**src/rtl/sequential_subtractor_16bit_pkg.sv**
```systemverilog
// Purpose: shared FSM state encoding and default geometry for the sequential subtractor.
// Latency: n/a (types and constants only).
// Backpressure: n/a.
package sequential_subtractor_16bit_pkg;

  localparam int WIDTH_DEF = 16;  // operand/result width
  localparam int SLICE_DEF = 4;   // bits resolved per CALC cycle

  typedef enum logic [1:0] {
    IDLE = 2'd0,
    CALC = 2'd1,
    DONE = 2'd2
  } state_t;

endpackage

```
**src/rtl/subtract_slice_4bit.sv**
```systemverilog
// Purpose: combinational SLICE-bit ripple-borrow subtractor, Dk = Xk - Yk - Bi.
// Latency: purely combinational.
// Backpressure: none; the parent FSM decides when the result is used.
module subtract_slice_4bit
  import sequential_subtractor_16bit_pkg::*;
#(
  parameter int SLICE = SLICE_DEF
) (
  input  logic [SLICE-1:0] Xk,
  input  logic [SLICE-1:0] Yk,
  input  logic             Bi,
  output logic [SLICE-1:0] Dk,
  output logic             Bo
);

  logic b_chain;

  // Ripple the borrow from bit 0 upward; a bit borrows when x<y, or x==y with a pending borrow.
  always_comb begin
    Dk      = '0;
    b_chain = Bi;
    for (int i = 0; i < SLICE; i++) begin
      Dk[i]   = Xk[i] ^ Yk[i] ^ b_chain;
      b_chain = (~Xk[i] & Yk[i]) | (~(Xk[i] ^ Yk[i]) & b_chain);
    end
    Bo = b_chain;
  end

endmodule

```
**src/rtl/sequential_subtractor_16bit.sv**
```systemverilog
// Purpose: multi-cycle X - Y - Bin, one SLICE-bit chunk per clock with a registered borrow.
// Latency: accept at edge t, OutValid high after edge t+STEPS; one op in flight at a time.
// Backpressure: result held in DONE until OutReady; InReady low in CALC and DONE.
module sequential_subtractor_16bit
  import sequential_subtractor_16bit_pkg::*;
#(
  parameter int WIDTH = WIDTH_DEF,
  parameter int SLICE = SLICE_DEF
) (
  input  logic             Clk,
  input  logic             Rst,
  input  logic             InValid,
  output logic             InReady,
  input  logic [WIDTH-1:0] X,
  input  logic [WIDTH-1:0] Y,
  input  logic             Bin,
  output logic             OutValid,
  input  logic             OutReady,
  output logic [WIDTH-1:0] D,
  output logic             Bout,
  output logic             V,
  output logic             Z
);

  localparam int STEPS = WIDTH / SLICE;
  localparam int CW    = (STEPS > 1) ? $clog2(STEPS) : 1;
  localparam logic [CW-1:0] LAST = CW'(STEPS - 1);

  state_t            state_q,  state_d;
  logic [CW-1:0]     cnt_q,    cnt_d;
  logic              borrow_q, borrow_d;
  logic [WIDTH-1:0]  x_q,      x_d;
  logic [WIDTH-1:0]  y_q,      y_d;
  logic [WIDTH-1:0]  d_q,      d_d;
  logic              bout_q,   bout_d;
  logic              v_q,      v_d;
  logic              z_q,      z_d;

  // Latched operands viewed as slices so the single slice unit can be muxed by the counter.
  logic [SLICE-1:0]  x_sl [STEPS];
  logic [SLICE-1:0]  y_sl [STEPS];
  logic [SLICE-1:0]  xk, yk, dk;
  logic              bo;

  for (genvar k = 0; k < STEPS; k++) begin : g_slices
    assign x_sl[k] = x_q[k*SLICE +: SLICE];
    assign y_sl[k] = y_q[k*SLICE +: SLICE];
  end

  assign xk = x_sl[cnt_q];
  assign yk = y_sl[cnt_q];

  subtract_slice_4bit #(
    .SLICE (SLICE)
  ) u_slice (
    .Xk (xk),
    .Yk (yk),
    .Bi (borrow_q),
    .Dk (dk),
    .Bo (bo)
  );

  assign InReady  = (state_q == IDLE);
  assign OutValid = (state_q == DONE);
  assign D        = d_q;
  assign Bout     = bout_q;
  assign V        = v_q;
  assign Z        = z_q;

  // State, counter, operand and result registers; reset discards any operation in flight.
  always_ff @(posedge Clk or posedge Rst) begin
    if (Rst) begin
      state_q  <= IDLE;
      cnt_q    <= '0;
      borrow_q <= 1'b0;
      x_q      <= '0;
      y_q      <= '0;
      d_q      <= '0;
      bout_q   <= 1'b0;
      v_q      <= 1'b0;
      z_q      <= 1'b0;
    end else begin
      state_q  <= state_d;
      cnt_q    <= cnt_d;
      borrow_q <= borrow_d;
      x_q      <= x_d;
      y_q      <= y_d;
      d_q      <= d_d;
      bout_q   <= bout_d;
      v_q      <= v_d;
      z_q      <= z_d;
    end
  end

  // Next-state: accept in IDLE, one slice per CALC edge, flags resolved on the final slice.
  always_comb begin
    state_d  = state_q;
    cnt_d    = cnt_q;
    borrow_d = borrow_q;
    x_d      = x_q;
    y_d      = y_q;
    d_d      = d_q;
    bout_d   = bout_q;
    v_d      = v_q;
    z_d      = z_q;

    unique case (state_q)
      IDLE: begin
        if (InValid) begin
          x_d      = X;
          y_d      = Y;
          borrow_d = Bin;
          cnt_d    = '0;
          state_d  = CALC;
        end
      end

      CALC: begin
        for (int k = 0; k < STEPS; k++) begin
          if (cnt_q == CW'(k)) begin
            d_d[k*SLICE +: SLICE] = dk;
          end
        end
        borrow_d = bo;
        if (cnt_q == LAST) begin
          // d_d already holds the top slice here, so flags see the complete difference.
          cnt_d   = '0;
          state_d = DONE;
          bout_d  = bo;
          z_d     = (d_d == '0);
          v_d     = (x_q[WIDTH-1] != y_q[WIDTH-1]) & (d_d[WIDTH-1] != x_q[WIDTH-1]);
        end else begin
          cnt_d = cnt_q + 1'b1;
        end
      end

      DONE: begin
        if (OutReady) begin
          state_d = IDLE;
        end
      end

      default: begin
        state_d = IDLE;
      end
    endcase
  end

endmodule
```
**config.mk**
```make
export PLATFORM = ihp-sg13g2
export DESIGN_NAME = sequential_subtractor_16bit
export DESIGN_NICKNAME = d
export VERILOG_FILES = /design/src/rtl/sequential_subtractor_16bit_pkg.sv /design/src/rtl/subtract_slice_4bit.sv /design/src/rtl/sequential_subtractor_16bit.sv
export SDC_FILE = /design/constraint.sdc
export NUM_CORES = 1
export LEC_CHECK = 0
export ABC_AREA = 0
export BUFFER_PORTS_ARGS = -buffer_cell sg13g2_buf_2
export CORE_MARGIN = 20
export CORE_UTILIZATION = 59
export DETAILED_ROUTE_END_ITERATION = 12
export PLACE_DENSITY_LB_ADDON = 0.15
export SYNTH_ARGS = -nofsm -noshare
export SYNTH_HDL_FRONTEND = slang
export SYNTH_HIERARCHICAL = 1
export SYNTH_SLANG_ARGS = --single-unit
```
**constraint.sdc**
```tcl
create_clock -name Clk -period 4.1 [get_ports Clk]
set_input_delay 0.82 -clock Clk [delete_from_list [all_inputs] [get_ports Clk]]
set_output_delay 0.82 -clock Clk [all_outputs]
set_load 0.05 [all_outputs]
```
**ihp-sg13g2_excerpts/config.mk**
```make
# From ihp-sg13g2/config.mk (excerpt)
# A value set with ?= is a default, which the design's own settings replace.
export DONT_USE_CELLS += \
sg13g2_lgcp_1 \
sg13g2_sighold \
sg13g2_slgcp_1 \
sg13g2_dfrbp_2
export MIN_ROUTING_LAYER    ?= Metal2
export MAX_ROUTING_LAYER    ?= Metal5
```
**ihp-sg13g2_excerpts/tech.lef**
```lef
# From ihp-sg13g2/lef/sg13g2_tech.lef (excerpt)
LAYER Metal1
  TYPE ROUTING ;
  DIRECTION HORIZONTAL ;
  PITCH 0.42 ;
  WIDTH 0.16 ;
END Metal1
LAYER Metal2
  TYPE ROUTING ;
  DIRECTION VERTICAL ;
  PITCH 0.48 ;
  WIDTH 0.20 ;
END Metal2
LAYER Metal3
  TYPE ROUTING ;
  DIRECTION HORIZONTAL ;
  PITCH 0.42 ;
  WIDTH 0.20 ;
END Metal3
LAYER Metal4
  TYPE ROUTING ;
  DIRECTION VERTICAL ;
  PITCH 0.48 ;
  WIDTH 0.20 ;
END Metal4
LAYER Metal5
  TYPE ROUTING ;
  DIRECTION HORIZONTAL ;
  PITCH 0.42 ;
  WIDTH 0.20 ;
END Metal5
# From ihp-sg13g2/lef/sg13g2_stdcell.lef (excerpt)
SITE CoreSite
  CLASS CORE ;
  SIZE 0.48 BY 3.78 ;
END CoreSite
```
**ihp-sg13g2_excerpts/setRC.tcl**
```tcl
# From ihp-sg13g2/setRC.tcl (excerpt)
# kohm/um and pF/um, for estimates until the routed wires are extracted.
set_layer_rc -layer Metal2 -resistance 2.53519E-03 -capacitance 1.69121E-04
set_layer_rc -layer Metal3 -resistance 1.54329E-03 -capacitance 1.82832E-04
set_layer_rc -layer Metal4 -resistance 6.31424E-04 -capacitance 1.66454E-04
set_layer_rc -layer Metal5 -resistance 6.84051E-04 -capacitance 8.57431E-05
set_wire_rc -signal -resistance 2.07259E-03 -capacitance 1.73072E-04
set_wire_rc -clock -resistance 2.48603E-03 -capacitance 1.44812E-04
```
**ihp-sg13g2_excerpts/cells.lib**
```liberty
/* Parts of the Liberty data used for synthesis and timing (excerpt, values as in the source). It
   holds, for a selection of cell families, the type with the most total area after synthesis of the
   first run. Some cells of the worst setup path after layout of the first run are included. Some of
   that path's arcs have their delay table, with only the index points near the path's slews and
   loads. Of an arc's conditions, only those that set its delay on the path are kept. Further tables
   are examples, with their first few index points only. Other cells, attributes and tables are
   omitted. */
/* ihp-sg13g2/lib/sg13g2_stdcell_typ_1p20V_25C.lib */
library (sg13g2_stdcell_typ_1p20V_25C) {
  delay_model : table_lookup;
  capacitive_load_unit (1,pf);
  leakage_power_unit : "1pW";
  time_unit : "1ns";
  voltage_unit : "1V";
  nom_temperature : 25;
  nom_voltage : 1.2;
  operating_conditions (sg13g2_stdcell_typ_1p20V_25C) {
    process : 1;
    temperature : 25;
    voltage : 1.2;
  }
  lu_table_template (TIMING_DELAY_7x7ds1) {
    variable_1 : input_net_transition;
    variable_2 : total_output_net_capacitance;
  }
  power_lut_template (passive_POWER_7x1ds1) {
    variable_1 : input_transition_time;
  }
  cell (sg13g2_a21oi_1) {
    area : 9.072;
    pin (Y) {
      direction : "output";
      function : "!((A1*A2)+B1)";
      timing () {
        related_pin : "A2";
        timing_sense : negative_unate;
        timing_type : combinational;
        cell_fall (TIMING_DELAY_7x7ds1) {
          index_1 ("0.0966, 0.174");
          index_2 ("0.001, 0.0234, 0.039");
          values ( \
            "0.0725252, 0.175583, 0.240124", \
            "0.0914559, 0.207923, 0.275062" \
          );
        }
      }
    }
    pin (A1) {
      direction : "input";
      capacitance : 0.00301392;
      rise_capacitance : 0.00298592;
      fall_capacitance : 0.00304192;
    }
    pin (A2) {
      direction : "input";
      capacitance : 0.00304949;
      rise_capacitance : 0.00309582;
      fall_capacitance : 0.00300316;
    }
    pin (B1) {
      direction : "input";
      capacitance : 0.00287829;
      rise_capacitance : 0.0029488;
      fall_capacitance : 0.00280779;
    }
  }
  cell (sg13g2_dfrbpq_1) {
    area : 48.9888;
    cell_leakage_power : 510.516;
    pin (Q) {
      direction : "output";
      function : "IQ";
    }
    pin (CLK) {
      direction : "input";
      capacitance : 0.00276968;
      rise_capacitance : 0.00296935;
      fall_capacitance : 0.00253673;
      internal_power () {
        rise_power (passive_POWER_7x1ds1) {
          index_1 ("0.0186, 0.0966, 0.174");
          values ( \
            "0.0110468, 0.0106605, 0.0106869" \
          );
        }
      }
    }
    pin (D) {
      direction : "input";
      capacitance : 0.00141962;
      rise_capacitance : 0.00140953;
      fall_capacitance : 0.00142972;
    }
    pin (RESET_B) {
      direction : "input";
      capacitance : 0.00508666;
      rise_capacitance : 0.00509659;
      fall_capacitance : 0.00507838;
    }
    ff (IQ,IQN) {
      clear : "RESET_B'";
      clocked_on : "CLK";
      next_state : "D";
    }
  }
  cell (sg13g2_mux2_1) {
    area : 18.144;
    cell_leakage_power : 246.339;
    pin (X) {
      direction : "output";
      function : "(!S*A0)+(S*A1)";
    }
    pin (A0) {
      direction : "input";
      capacitance : 0.00278055;
      rise_capacitance : 0.00282301;
      fall_capacitance : 0.00273808;
    }
    pin (A1) {
      direction : "input";
      capacitance : 0.00288461;
      rise_capacitance : 0.0029269;
      fall_capacitance : 0.00284232;
    }
    pin (S) {
      direction : "input";
      capacitance : 0.00505031;
      rise_capacitance : 0.00509659;
      fall_capacitance : 0.00500403;
    }
  }
  cell (sg13g2_nand4_1) {
    area : 10.8864;
    pin (Y) {
      direction : "output";
      function : "!(A*B*C*D)";
      timing () {
        related_pin : "D";
        timing_sense : negative_unate;
        timing_type : combinational;
        cell_fall (TIMING_DELAY_7x7ds1) {
          index_1 ("0.0186, 0.0966, 0.174");
          index_2 ("0.001, 0.0234");
          values ( \
            "0.0829563, 0.26089", \
            "0.108794, 0.289985", \
            "0.1265, 0.313436" \
          );
        }
      }
    }
    pin (A) {
      direction : "input";
      capacitance : 0.00287103;
      rise_capacitance : 0.00290247;
      fall_capacitance : 0.00283958;
    }
    pin (B) {
      direction : "input";
      capacitance : 0.00301034;
      rise_capacitance : 0.00310698;
      fall_capacitance : 0.00291369;
    }
    pin (C) {
      direction : "input";
      capacitance : 0.00302907;
      rise_capacitance : 0.00313842;
      fall_capacitance : 0.00291972;
    }
    pin (D) {
      direction : "input";
      capacitance : 0.00299934;
      rise_capacitance : 0.00312127;
      fall_capacitance : 0.00287742;
    }
  }
  cell (sg13g2_nor2_1) {
    area : 7.2576;
    cell_leakage_power : 82.9235;
    pin (Y) {
      direction : "output";
      function : "!(A+B)";
    }
    pin (A) {
      direction : "input";
      capacitance : 0.00304068;
      rise_capacitance : 0.00301218;
      fall_capacitance : 0.00306918;
    }
    pin (B) {
      direction : "input";
      capacitance : 0.00291906;
      rise_capacitance : 0.00299277;
      fall_capacitance : 0.00284534;
    }
  }
  cell (sg13g2_nor2b_1) {
    area : 9.072;
    pin (Y) {
      direction : "output";
      function : "!(A+!B_N)";
      timing () {
        related_pin : "A";
        timing_sense : negative_unate;
        timing_type : combinational;
        cell_rise (TIMING_DELAY_7x7ds1) {
          index_1 ("0.0186, 0.0966, 0.174");
          index_2 ("0.001, 0.0234");
          values ( \
            "0.035322, 0.168088", \
            "0.0582541, 0.20336", \
            "0.0706163, 0.236802" \
          );
        }
      }
    }
    pin (A) {
      direction : "input";
      capacitance : 0.00292348;
      rise_capacitance : 0.00299738;
      fall_capacitance : 0.00284958;
    }
    pin (B_N) {
      direction : "input";
      capacitance : 0.00226593;
      rise_capacitance : 0.00229613;
      fall_capacitance : 0.00223574;
    }
  }
  cell (sg13g2_o21ai_1) {
    area : 9.072;
    cell_leakage_power : 126.64;
    pin (Y) {
      direction : "output";
      function : "!((A1+A2)*B1)";
      timing () {
        related_pin : "A2";
        timing_sense : negative_unate;
        timing_type : combinational;
        cell_fall (TIMING_DELAY_7x7ds1) {
          index_1 ("0.0186, 0.0966");
          index_2 ("0.001, 0.0234");
          values ( \
            "0.0393224, 0.133673", \
            "0.0625656, 0.168741" \
          );
        }
      }
    }
    pin (A1) {
      direction : "input";
      capacitance : 0.00337155;
      rise_capacitance : 0.00346418;
      fall_capacitance : 0.00327892;
    }
    pin (A2) {
      direction : "input";
      capacitance : 0.0033406;
      rise_capacitance : 0.00352754;
      fall_capacitance : 0.00315366;
    }
    pin (B1) {
      direction : "input";
      capacitance : 0.00320963;
      rise_capacitance : 0.00329962;
      fall_capacitance : 0.00311964;
    }
  }
  cell (sg13g2_or2_1) {
    area : 9.072;
    pin (X) {
      direction : "output";
      function : "(A+B)";
      timing () {
        related_pin : "A";
        timing_sense : positive_unate;
        timing_type : combinational;
        cell_rise (TIMING_DELAY_7x7ds1) {
          index_1 ("0.0186, 0.0966");
          index_2 ("0.001, 0.0234");
          values ( \
            "0.0563667, 0.122341", \
            "0.0935304, 0.160028" \
          );
        }
      }
    }
    pin (A) {
      direction : "input";
      capacitance : 0.00246875;
      rise_capacitance : 0.0024593;
      fall_capacitance : 0.00247819;
    }
    pin (B) {
      direction : "input";
      capacitance : 0.00229712;
      rise_capacitance : 0.00234896;
      fall_capacitance : 0.00224527;
    }
  }
  cell (sg13g2_xnor2_1) {
    area : 14.5152;
    pin (Y) {
      direction : "output";
      function : "!(A^B)";
      timing () {
        related_pin : "B";
        timing_sense : positive_unate;
        timing_type : combinational;
        when : "A";
        cell_fall (TIMING_DELAY_7x7ds1) {
          index_1 ("0.0186, 0.0966, 0.174");
          index_2 ("0.0234, 0.039");
          values ( \
            "0.16319, 0.226812", \
            "0.197621, 0.261463", \
            "0.219568, 0.283388" \
          );
        }
      }
    }
    pin (A) {
      direction : "input";
      capacitance : 0.00562179;
      rise_capacitance : 0.00565498;
      fall_capacitance : 0.0055886;
    }
    pin (B) {
      direction : "input";
      capacitance : 0.00508831;
      rise_capacitance : 0.00510961;
      fall_capacitance : 0.00506701;
    }
  }
}
```
# --- After elaboration in Yosys (flattened, before gate mapping) ---
# Cells that the tools add are included.
totals:
  latch_bits: 0
  romBits: 0
  input_bits: 37
  register_bits: 56
  ram_bits: 0
  mem_count: 0
op_classes:
  mul: 0
  n_shift: 0
  magnitude_cmp: 1
  n_reduce_logical: 8
  muxes: 23
  n_bitwise: 30
  addsub: 1
  n_eq_ne: 10
  div_mod_pow: 0
op_table:
  columns: ["cell", "n"]
  rows:
  - ["$mux W4", 12]
  - ["$bmux W4 S2", 2]
  - ["$logic_not A16 Y1", 1]
  - ["$mux W2", 5]
  - ["$and A1 B1 Y1", 9]
  - ["$not A1 Y1", 8]
  - ["$xor A1 B1 Y1", 8]
  - ["$eq A2 B2 Y1 const B", 3]
  - ["$pmux W2 S3", 1]
  - ["$reduce_and A2 Y1", 3]
  - ["$eq A2 B1 Y1 const B", 2]
  - ["$logic_not A2 Y1", 2]
  - ["$ne A2 B2 Y1 const B", 2]
  - ["$or A1 B1 Y1", 4]
  - ["$pmux W2 S2", 1]
  - ["$ge A3 B3 Y1 const B", 1]
  - ["$not A2 Y3", 1]
  - ["$reduce_and A3 Y1", 1]
  - ["$add A2 B1 Y2 const B", 1]
  - ["$ne A1 B1 Y1", 2]
  - ["$ne A2 B1 Y1 const B", 1]
  - ["$pmux W1 S2", 1]
  - ["$reduce_bool A2 Y1", 1]
  - ["$mux W1", 1]

# --- Logic depth before layout (Yosys ltp) ---
# Gate-level depths: netlist of the first run.
logic_depth:
  depth_word: 17
  depth_mapped: 13
  ltp_nobuf: 11

# --- By module ---
# Netlist of the first run, hierarchy kept.
by_module_without_submodules:
  columns: ["mod", "area_each_um2", "seq_area_each_um2", "cells_per_inst", "n_inst"]
  rows:
  - ["sequential_subtractor_16bit", 4657.5, 2743.4, 190, 1]
  - ["subtract_slice_4bit", 259.5, 0.0, 25, 1]

# --- Worst setup path after synthesis of the first run ---
# No wires, ideal clock.
synth_timing:
  kind: "reg2reg"
  start: "register cnt_q[0]"
  end: "register z_q (netlist: Z)"
  setup_time_ps: 127
  slack_ps: 2049
  t_arrival_ps: 1924
  path_stages_with_launch: 14
  required_ps: 3973
  period_less_slack_ps: 2051
  cell_sequence: "dfrbpq_1 > buf_8 > buf_1 > mux4_1 > nor2b_1 > o21ai_1 > o21ai_1 > a21oi_1 > xnor2_1 > inv_1 > or2_1 > nand4_1 > or4_1 > o21ai_1"
synth_via:
  elab_chain_len: 16
  word_cells_on_any_way: 44
  cone_classes: "eq/ne (3); mux (14); bitwise (24); reduce/logical (3)"
synth_lines:
  columns: ["element", "line", "text"]
  rows:
  - ["start, declared", "sequential_subtractor_16bit.sv:30", "logic [CW-1:0] cnt_q, cnt_d;"]
  - ["start signal, assigned", "sequential_subtractor_16bit.sv:84", "cnt_q <= cnt_d;"]
  - ["$not A2 Y3 (implied by the code) *", "sequential_subtractor_16bit.sv:50", "assign xk = x_sl[cnt_q];"]
  - ["$bmux W4 S2 *", "sequential_subtractor_16bit.sv:50", null]
  - ["$mux W4 (implied by the code) * (2 in a row)", "sequential_subtractor_16bit.sv:50", null]
  - ["via xk[0]", "sequential_subtractor_16bit.sv:42", "logic [SLICE-1:0] xk, yk, dk;"]
  - ["$xor A1 B1 Y1", "subtract_slice_4bit.sv:24", "b_chain = (~Xk[i] & Yk[i]) | (~(Xk[i] ^ Yk[i]) & b_chain);"]
  - ["$not A1 Y1", "subtract_slice_4bit.sv:24", null]
  - ["$and A1 B1 Y1", "subtract_slice_4bit.sv:24", null]
  - ["$or A1 B1 Y1 *", "subtract_slice_4bit.sv:24", null]
  - ["$and A1 B1 Y1 *", "subtract_slice_4bit.sv:24", null]
  - ["$or A1 B1 Y1 *", "subtract_slice_4bit.sv:24", null]
  - ["$and A1 B1 Y1 *", "subtract_slice_4bit.sv:24", null]
  - ["$or A1 B1 Y1 *", "subtract_slice_4bit.sv:24", null]
  - ["$xor A1 B1 Y1 *", "subtract_slice_4bit.sv:23", "Dk[i] = Xk[i] ^ Yk[i] ^ b_chain;"]
  - ["via dk[3]", "sequential_subtractor_16bit.sv:42", null]
  - ["$mux W4", "sequential_subtractor_16bit.sv:120", "if (cnt_q == CW'(k)) begin"]
  - ["$mux W4", "sequential_subtractor_16bit.sv:107", "unique case (state_q)"]
  - ["$logic_not A16 Y1 *", "sequential_subtractor_16bit.sv:130", "z_d = (d_d == '0);"]
  - ["end signal, assigned", "sequential_subtractor_16bit.sv:91", "z_q <= z_d;"]
  - ["end, declared", "sequential_subtractor_16bit.sv:37", "logic z_q, z_d;"]
# The timed path passes the listed nets; every way through them passes the cells marked *. The select of a mux whose other input is x is not followed.
# A chain may end at the register's enable or synchronous reset.

# --- Worst setup path in the final report of the first run ---
# Same ends and word-level chain as after synthesis.

# --- Cells and area after synthesis of the first run, for the excerpt's cell types ---
synth_cells_by_type:
  columns: ["lib_cell", "n", "area_um2"]
  rows:
  - ["dfrbpq_1", 56, 2743.4]
  - ["mux2_1", 50, 907.2]
  - ["o21ai_1", 13, 117.9]
  - ["nor2_1", 12, 87.1]
  - ["xnor2_1", 6, 87.1]
  - ["nor2b_1", 7, 63.5]
  - ["a21oi_1", 5, 45.4]
  - ["or2_1", 2, 18.1]
  - ["nand4_1", 1, 10.9]
  - ["types not in the excerpt (20)", 63, 836.3]
  - ["all cells", 215, 4916.9]

# --- Cell delays on the worst setup path of the routed design of the first run ---
# Extracted parasitics: loads include the wires, and delays are computed at the effective capacitance, not at the whole load.
layout_launch:
  kind: "reg2reg"
  launch_clock_arrival_ns: 0.2342
layout_arcs:
  columns: ["lib_cell", "arc", "edges", "wire_delay_in_ns", "input_transition_ns", "output_load_pF", "cell_delay_ns", "t_out_ns"]
  rows:
  - ["dfrbpq_1", "CLK->Q", "rise->rise", 0.0000, 0.0496, 0.0261, 0.2440, 0.4782]
  - ["buf_1", "A->X", "rise->rise", 0.0003, 0.1117, 0.0423, 0.2058, 0.6843]
  - ["mux4_1", "S0->X", "rise->fall", 0.0007, 0.1774, 0.0139, 0.3067, 0.9918]
  - ["nor2b_1", "A->Y", "fall->rise", 0.0001, 0.0741, 0.0049, 0.0763, 1.0681]
  - ["o21ai_1", "A2->Y", "rise->fall", 0.0000, 0.0668, 0.0192, 0.1360, 1.2042]
  - ["o21ai_1", "A2->Y", "fall->rise", 0.0002, 0.1302, 0.0089, 0.1572, 1.3616]
  - ["a21oi_1", "A2->Y", "rise->fall", 0.0001, 0.1315, 0.0063, 0.1070, 1.4687]
  - ["xnor2_1", "B->Y", "fall->fall", 0.0001, 0.0663, 0.0328, 0.2222, 1.6910]
  - ["inv_1", "A->Y", "fall->rise", 0.0003, 0.2026, 0.0120, 0.1101, 1.8014]
  - ["or2_1", "A->X", "rise->rise", 0.0001, 0.0893, 0.0040, 0.0991, 1.9006]
  - ["nand4_1", "D->Y", "rise->fall", 0.0000, 0.0296, 0.0036, 0.1069, 2.0076]
  - ["or4_1", "B->X", "fall->fall", 0.0000, 0.0862, 0.0038, 0.2154, 2.2230]
  - ["o21ai_1", "A2->Y", "fall->rise", 0.0000, 0.0440, 0.0017, 0.0729, 2.2958]
layout_capture:
  t_arrival_ns: 2.2959
  required_ns: 4.2136
  slack_ns: 1.9178

==> flow_summary.yaml, run 1 <==
synthesis:
  yosysSeqAreaShare_pct: 55.8
  synthFlopType: "dfrbpq_1"
  yosys.area.top_type: "dfrbpq_1"
  synthTopCellsByArea: "dfrbpq_1 (56%), mux2_1 (18%), mux4_1 (6.2%)"
  synth_common_cells: "dfrbpq_1 (56), mux2_1 (50), o21ai_1 (13)"
  synth_top_area_share_pct: 55.8
  yosys_register_bits: 56
  synth_nets: 252
  synthCells: 215
  synth_most_common_cell: "dfrbpq_1"
  yosys_warnings: 4
  syn_avg_cell_area_um2: 22.9
  netlist_area_mm2: 0.00492
  ys_types: 29
critical_path:
  required_ns: 4.21
  r2r_setup_slack_ns: 1.92
  end_kind: "flip-flop"
  path_class: "flip-flop to flip-flop"
  reg2regPathDepth: 12
  r2r_end: "Z"
  crit_path_max_fanout: 8
  crit_path_start_kind: "flip-flop"
  cp-startpoint: "cnt_q[0]"
  crit_arrival_ns: 2.30
  regToRegStartpoint: "cnt_q[0]"
floorplanning:
  die_x_um: 131
  rows: 23
  num_tap_cells: 0
  dieArea_mm2: 0.0172
  die_h_um: 131
  start_util_pct: 62.3
  num_io_pins: 58
  core_area_mm2: 0.00789
min_path:
  holdPathEnd: "D[11]"
  hp-class: "flip-flop to flip-flop"
  hold_depth: 2
  min-delay-start: "D[11]"
clocking:
  holdBufCountCts: 0
  path_clk_slew_ns: 0.05
  htreeDepth: 3
  cts_setup_buffers: 0
  ctsResizeCount: 0
  cts_buffer_depth: 2
  root_buffer: "buf_4"
  cts_sinks: 56
  tritoncts: "built"
  cts_buffers: 9
  clkLatencyLatePin_ns: 0.24
timing:
  finClkSkew_ns: 0.00578
  max_freq_ghz: 0.458
  worstMarginPinSlew_ns: 0.342
  hold_viol_final: 0
  slew_violations: 0
  finalCritPeriodShare_pct: 53.2
  final.setup.tns_ns: 0
  min_period_ns: 2.18
  drv_fanout: 0
  relSlewSlack_pct: 86.4
  rsz0062_at_grt: "no"
  setup_violations: 0
  fin_hold_ws_ns: 0.308
flow_run:
  drv_cap: 0
drt:
  wl_per_cell_um: 27.7
  first_pass_iters: 4
  via_per_inst: 6.34
  drc_errors: 0
  drt_iter0_drc: 121
  final_antenna_net_count: 0
  vias: 1839
  wl_um: 8030
global_route:
  grt_pass1_vias: 1920
  grt_max_degree: 9
  grt_usage_pct: 6.61
  antenna_found_initial: 0
  grt_pass1_wl_um: 12600
  grt_overflow_total: 0
layout:
  drive_above_1_share_pct: 23.8
  final_core_util_pct: 70.9
  final_nets: 329
  n_antenna_cell: 0
  syn2layout_area_growth_pct: 13.7
place:
  dp_hpwl_um: 6450
  place_congestion: 0.507
  portBuffers: 57
outcome:
  status: "finished, final reports clean"
[how the worst max path moves through the flow]
stage | end | depth (start not counted)
detailed placement | Z | 12
CTS | Z | 12
global route | Z | 12
global placement | Z | 12
floorplan | Z | 13
finish | Z | 12
[per-stage QoR]
stage | cells | area, µm² | setup slack, ns
2_1_floorplan | 215 | 4920 | 2.05
3_3_place_gp | 281 | 5460 | 2.03
3_5_place_dp | 281 | 5460 | 1.95
4_1_cts | 290 | 5590 | 1.93
5_1_grt | 290 | 5590 | 1.76
6_report | 290 | 5590 | 1.92
[cells by family after synthesis]
group | count (synthesis) | share of synthesized area [%]
multiplexers | 58 | 24.7
flip-flops | 56 | 55.8
AND/OR/NAND/NOR | 52 | 9.48
AO/OA/AOI/OAI | 23 | 4.54
buffers and inverters | 18 | 3.17
XOR/XNOR | 8 | 2.36
[critical path: stages, from the launching register on]
cell and delay [ns]:
dfrbpq_1 0.24, buf_1 0.21, mux4_1 0.31, nor2b_1 0.08
o21ai_1 0.14, o21ai_1 0.16, a21oi_1 0.11, xnor2_1 0.22
inv_1 0.11, or2_1 0.10, nand4_1 0.11, or4_1 0.22
o21ai_1 0.07
[flip-flops by register name, summed over array words and instances, names as in the netlist]
signal,flops
state_q,2
Z,1
y_q,16
Bout,1
x_q,16
V,1
borrow_q,1
cnt_q,2
D,16
[cell type report]
type	count	area (µm²)
clock buffer	9	131
timing repair buffer	75	648
multi-input combinational	141	2020
sequential	56	2740
fill	359	2300
inverter	9	49.0
[metal layers]
layer / share of wire (%) / vias up / wire length (µm) / global-route usage (%)
Metal5: 0 / - / 0 / 0
Metal4: 1.9 / 0 / 152 / 0
Metal3: 46 / 30 / 3660 / 10.5
Metal2: 53 / 826 / 4220 / 16.7
Metal1: - / 983 / - / -
[cell usage in the layout, fill, tap and decap left out, types with 2 or more instances in the layout]
cell | synthesis | final
nor2b_1 | 7 | 7
a22oi_1 | 3 | 3
inv_1 | 9 | 9
mux2_1 | 50 | 50
buf_1 | 2 | 18
nand2b_1 | 5 | 5
buf_2 | 5 | 57
nor2_1 | 12 | 12
nor3_1 | 8 | 8
dfrbpq_1 | 56 | 56
xnor2_1 | 6 | 6
a21oi_1 | 5 | 5
o21ai_1 | 13 | 13
buf_4 | 0 | 9
xor2_1 | 2 | 2
nand2_1 | 6 | 6
mux4_1 | 8 | 8
or2_1 | 2 | 2
nor4_1 | 4 | 4
Power of run 1 is not shown: default switching activity piles up to over one toggle a cycle in this logic, so the estimate is an artifact.
==> run 2: changes to the inputs <==
--- a/config.mk
+++ b/config.mk
@@ -8,7 +8,7 @@
 export ABC_AREA = 0
 export BUFFER_PORTS_ARGS = -buffer_cell sg13g2_buf_2
 export CORE_MARGIN = 20
-export CORE_UTILIZATION = 59
+export CORE_UTILIZATION = 55
 export DETAILED_ROUTE_END_ITERATION = 12
 export PLACE_DENSITY_LB_ADDON = 0.15
 export SYNTH_ARGS = -nofsm -noshare
==> constraint.sdc (replaced) <==
create_clock -name Clk -period 2.2 [get_ports Clk]
set_input_delay 0.44 -clock Clk [delete_from_list [all_inputs] [get_ports Clk]]
set_output_delay 0.44 -clock Clk [all_outputs]
set_load 0.05 [all_outputs]
==> flow_summary.yaml, run 2 (synthesis gave the netlist of run 1 again) <==
outcome:
  status: "finished, final reports clean"
critical_path:
  path_class: "flip-flop to flip-flop"
  crit_path_start_kind: "flip-flop"
  crit_path_max_fanout: 8
  crit_arrival_ns: 2.11
  cp_common_cell: "o21ai_1"
  end_kind: "flip-flop"
  slowest_stage: "dfrbpq_1"
  critPathMaxStageDelay_ns: 0.34
  required_ns: 2.30
  path_cells: "mux4_1 -> nor2b_1 -> o21ai_1 -> o21ai_1 -> a21oi_1 -> xnor2_1 -> inv_1 -> or2_1 -> nand4_1 -> or4_1 -> o21ai_1"
timing:
  worstMarginPinSlew_ns: 0.337
  finalCritPeriodShare_pct: 91.4
  setup_violations: 0
  min_period_ns: 2.01
  relSlewSlack_pct: 86.6
  slew_violations: 0
  hold_viol_final: 0
  finClkSkew_ns: 0.00508
  drv_fanout: 0
  rsz0062_at_grt: "no"
  max_freq_ghz: 0.497
  final.setup.tns_ns: 0
global_route:
  grt_max_degree: 9
  antenna_found_initial: 0
  grt_overflow_total: 0
  grt_usage_pct: 6.56
  grt_pass1_vias: 1968
  grt_pass1_wl_um: 12900
floorplanning:
  rows: 24
  die_h_um: 135
  dieArea_mm2: 0.0181
  num_io_pins: 58
  core_area_mm2: 0.00853
  start_util_pct: 57.6
  num_tap_cells: 0
  die_x_um: 135
drt:
  via_per_inst: 6.12
  final_antenna_net_count: 0
  drc_errors: 0
  vias: 1824
  wl_per_cell_um: 27.5
  first_pass_iters: 4
  drt_iter0_drc: 92
  metal3_length_um: 3470
  metal2Wirelength_um: 4620
  wl_um: 8190
  metal4_length_um: 107
clocking:
  tritoncts: "built"
  cts_buffers: 9
  holdBufCountCts: 0
  ctsResizeCount: 0
  cts_sinks: 56
  cts_setup_buffers: 0
  cts_buffer_depth: 2
  path_clk_slew_ns: 0.05
  htreeDepth: 3
  clkLatencyLatePin_ns: 0.23
  root_buffer: "buf_4"
layout:
  final_cell_mix: "buf_2 (57), dfrbpq_1 (56), mux2_1 (50), buf_1 (26), o21ai_1 (13)"
  final_nets: 337
  multiInputGateArea_mm2: 0.00202
  mostFrequentLayoutCell: "buf_2"
  n_antenna_cell: 0
  n_fill_cell: 425
  drive_above_1_share_pct: 23.2
  syn2layout_area_growth_pct: 14.8
  seqCellArea_mm2: 0.00274
flow_run:
  drv_cap: 0
min_path:
  hp-class: "flip-flop to flip-flop"
place:
  place_congestion: 0.512
  portBuffers: 57
  dp_hpwl_um: 6770
[run 2: layer usage]
metal,vias to the layer above,part of all wire [%],track usage (%)
Metal2,803,56,16.8
Metal5,-,0,0
Metal3,27,42,10.3
Metal1,994,-,-
Metal4,0,1.3,0
[run 2: layout make-up]
type | count | area share [%]
flip-flops and latches | 56 | 48.6
multi-input cells | 141 | 35.7
repair buffers | 83 | 12.5
clock buffers | 9 | 2.31
inverters | 9 | 0.868
[run 2: final timing paths]
path | startpoint | end | slack [ns] | cells after the start
worst max-delay path | cnt_q[0] | Z | 0.19 | 11
worst min-delay path | Z | Z | 0.32 | 2
worst max register to register | cnt_q[0] | Z | 0.19 | 11
worst min register to register | Z | Z | 0.32 | 2
max in group asynchronous | Rst | Bout | 1.18 | 4
min in group asynchronous | Rst | x_q[11] | 0.50 | 2
[run 2: stage by stage]
step	hold slack [ns]	worst slack [ns]	utilization [%]	instances	instance area [µm²]
final	0.316	0.189	66.2	298	5650
after detailed placement	0.303	0.212	64.6	289	5520
after global placement	0.291	0.280	64.6	289	5520
after CTS	0.318	0.190	66.2	298	5650
after global routing	0.336	0.0148	66.2	298	5650
after floorplan	0.286	0.149	-	215	4920
[run 2: worst max-delay path: cells and delay by family, from the launching register on]
family	cells	cell delay, ns
AND/OR/NAND/NOR	4	0.50
AO/OA/AOI/OAI	4	0.46
flip-flops	1	0.34
multiplexers	1	0.33
XOR/XNOR	1	0.16
buffers and inverters	1	0.09
Power of run 2 is left out for the same reason.
==> run 3: changes to the inputs <==
--- a/config.mk
+++ b/config.mk
@@ -10,8 +10,7 @@
 export CORE_MARGIN = 20
 export CORE_UTILIZATION = 55
 export DETAILED_ROUTE_END_ITERATION = 12
-export PLACE_DENSITY_LB_ADDON = 0.15
+export PLACE_DENSITY = 0.81
 export SYNTH_ARGS = -nofsm -noshare
 export SYNTH_HDL_FRONTEND = slang
-export SYNTH_HIERARCHICAL = 1
 export SYNTH_SLANG_ARGS = --single-unit
==> flow_summary.yaml, run 3 <==
timing:
  drv_fanout: 0
  max_freq_ghz: 0.611
  min_period_ns: 1.64
  worstMarginPinSlew_ns: 0.306
  relSlewSlack_pct: 87.8
  hold_viol_final: 0
  final.setup.tns_ns: 0
  slew_violations: 0
  finalCritPeriodShare_pct: 74.5
  rsz0062_at_grt: "no"
  finClkSkew_ns: 0.00818
  setup_violations: 0
synthesis:
  netlist_area_mm2: 0.00490
  yosys_warnings: 1
  synthFlopType: "dfrbpq_1"
  yosysSeqAreaShare_pct: 55.9
  yosys.area.top_type: "dfrbpq_1"
  synthTopCellsByArea: "dfrbpq_1 (56%), mux2_1 (17%), mux4_1 (6.2%)"
  ys_types: 33
  syn_avg_cell_area_um2: 23.5
  yosys_register_bits: 56
  synth_nets: 246
  synthCells: 209
  synth_most_common_cell: "dfrbpq_1"
  synth_top_area_share_pct: 55.9
  synth_common_cells: "dfrbpq_1 (56), mux2_1 (47), nand2_1 (11), o21ai_1 (11)"
drt:
  drc_errors: 0
  vias: 1795
  drt_iter0_drc: 138
  via_per_inst: 6.28
  wl_um: 8180
  first_pass_iters: 4
  wl_per_cell_um: 28.6
  final_antenna_net_count: 0
outcome:
  status: "finished, final reports clean"
layout:
  multiInputGateArea_mm2: 0.00196
  syn2layout_area_growth_pct: 12.9
  final_cell_mix: "buf_2 (58), dfrbpq_1 (56), mux2_1 (47), buf_1 (19)"
  finalNonFillerCells: 286
  final_core_util_pct: 64.9
  final_nets: 325
  seqCellArea_mm2: 0.00274
  mostFrequentLayoutCell: "buf_2"
  n_fill_cell: 414
  n_antenna_cell: 0
  drive_above_1_share_pct: 25.2
critical_path:
  end_kind: "flip-flop"
  required_ns: 2.31
  path_class: "flip-flop to flip-flop"
  r2r_setup_slack_ns: 0.56
  crit_path_max_fanout: 8
  crit_arrival_ns: 1.75
  crit_path_start_kind: "flip-flop"
global_route:
  grt_pass1_vias: 1924
  grt_max_degree: 9
  antenna_found_initial: 0
  grt_overflow_total: 0
  grt_usage_pct: 6.56
  grt_pass1_wl_um: 12600
place:
  dp_hpwl_um: 6650
  place_congestion: 0.514
  portBuffers: 57
  dp.cells: 277
floorplanning:
  start_util_pct: 57.5
  die_x_um: 134
  die_h_um: 134
  rows: 24
  dieArea_mm2: 0.0181
  num_io_pins: 58
  num_tap_cells: 0
  core_area_mm2: 0.00853
clocking:
  cts_setup_buffers: 0
  htreeDepth: 3
  cts_sinks: 56
  holdBufCountCts: 0
  cts_buffers: 9
  ctsResizeCount: 0
  clkLatencyLatePin_ns: 0.24
  root_buffer: "buf_4"
  tritoncts: "built"
  cts_buffer_depth: 2
  path_clk_slew_ns: 0.05
flow_run:
  drv_cap: 0
min_path:
  hp-class: "flip-flop to flip-flop"
## run 3: cell types whose count changed after synthesis, moves of 4 or more
| cell | change |
|---|---|
| buf_2 | -4 |
| nand2_1 | +5 |
| nor2_1 | -5 |
| nand3_1 | +4 |
## run 3: routing by layer
metal,routed length (µm),global-route usage (%),up-vias
Metal1,-,-,957
Metal5,0,0,-
Metal2,4200,16.4,804
Metal3,3780,10.6,34
Metal4,195,0,0
## run 3: cell type report
type | count | area share [%]
Inverter | 8 | 0.786
Sequential cell | 56 | 49.5
Clock buffer | 9 | 2.36
Multi-Input combinational cell | 136 | 35.3
Timing Repair Buffer | 77 | 12.0
## run 3: through the flow
| step | worst slack, ns | hold slack (ns) | cell area, µm² |
|---|---|---|---|
| floorplan | 0.571 | 0.299 | 4900 |
| global placement | 0.603 | 0.281 | 5410 |
| detailed placement | 0.558 | 0.289 | 5410 |
| CTS | 0.549 | 0.305 | 5540 |
| global route | 0.449 | 0.321 | 5540 |
| finish | 0.562 | 0.298 | 5540 |
## run 3: cell families (layout without fill, tap and decap cells)
logic type / after synthesis / after routing / share of synthesized area (%)
flip-flops: 56 / 56 / 55.9
multiplexers: 55 / 55 / 23.6
AND/OR/NAND/NOR: 55 / 55 / 10.5
AO/OA/AOI/OAI: 21 / 21 / 4.33
buffers and inverters: 17 / 94 / 4.14
XOR/XNOR: 5 / 5 / 1.48
## run 3: worst paths after layout
path | from | endpoint | cells past startpoint
min reg2reg | Bout | Bout | 2
max | cnt_q[0] | Z | 7
min in group asynchronous | Rst | cnt_q[1] | 2
min | Bout | Bout | 2
max in group asynchronous | Rst | D[7] | 4
max reg2reg | cnt_q[0] | Z | 7
## run 3: critical path, cell delays in order (launching register included)
cell	delay [ns]
dfrbpq_1	0.38
buf_1	0.23
and2_1	0.13
nand2b_1	0.19
nand3b_1	0.18
nor4_2	0.17
nand4_1	0.14
o21ai_1	0.11
Power of run 3 is left out for the same reason.
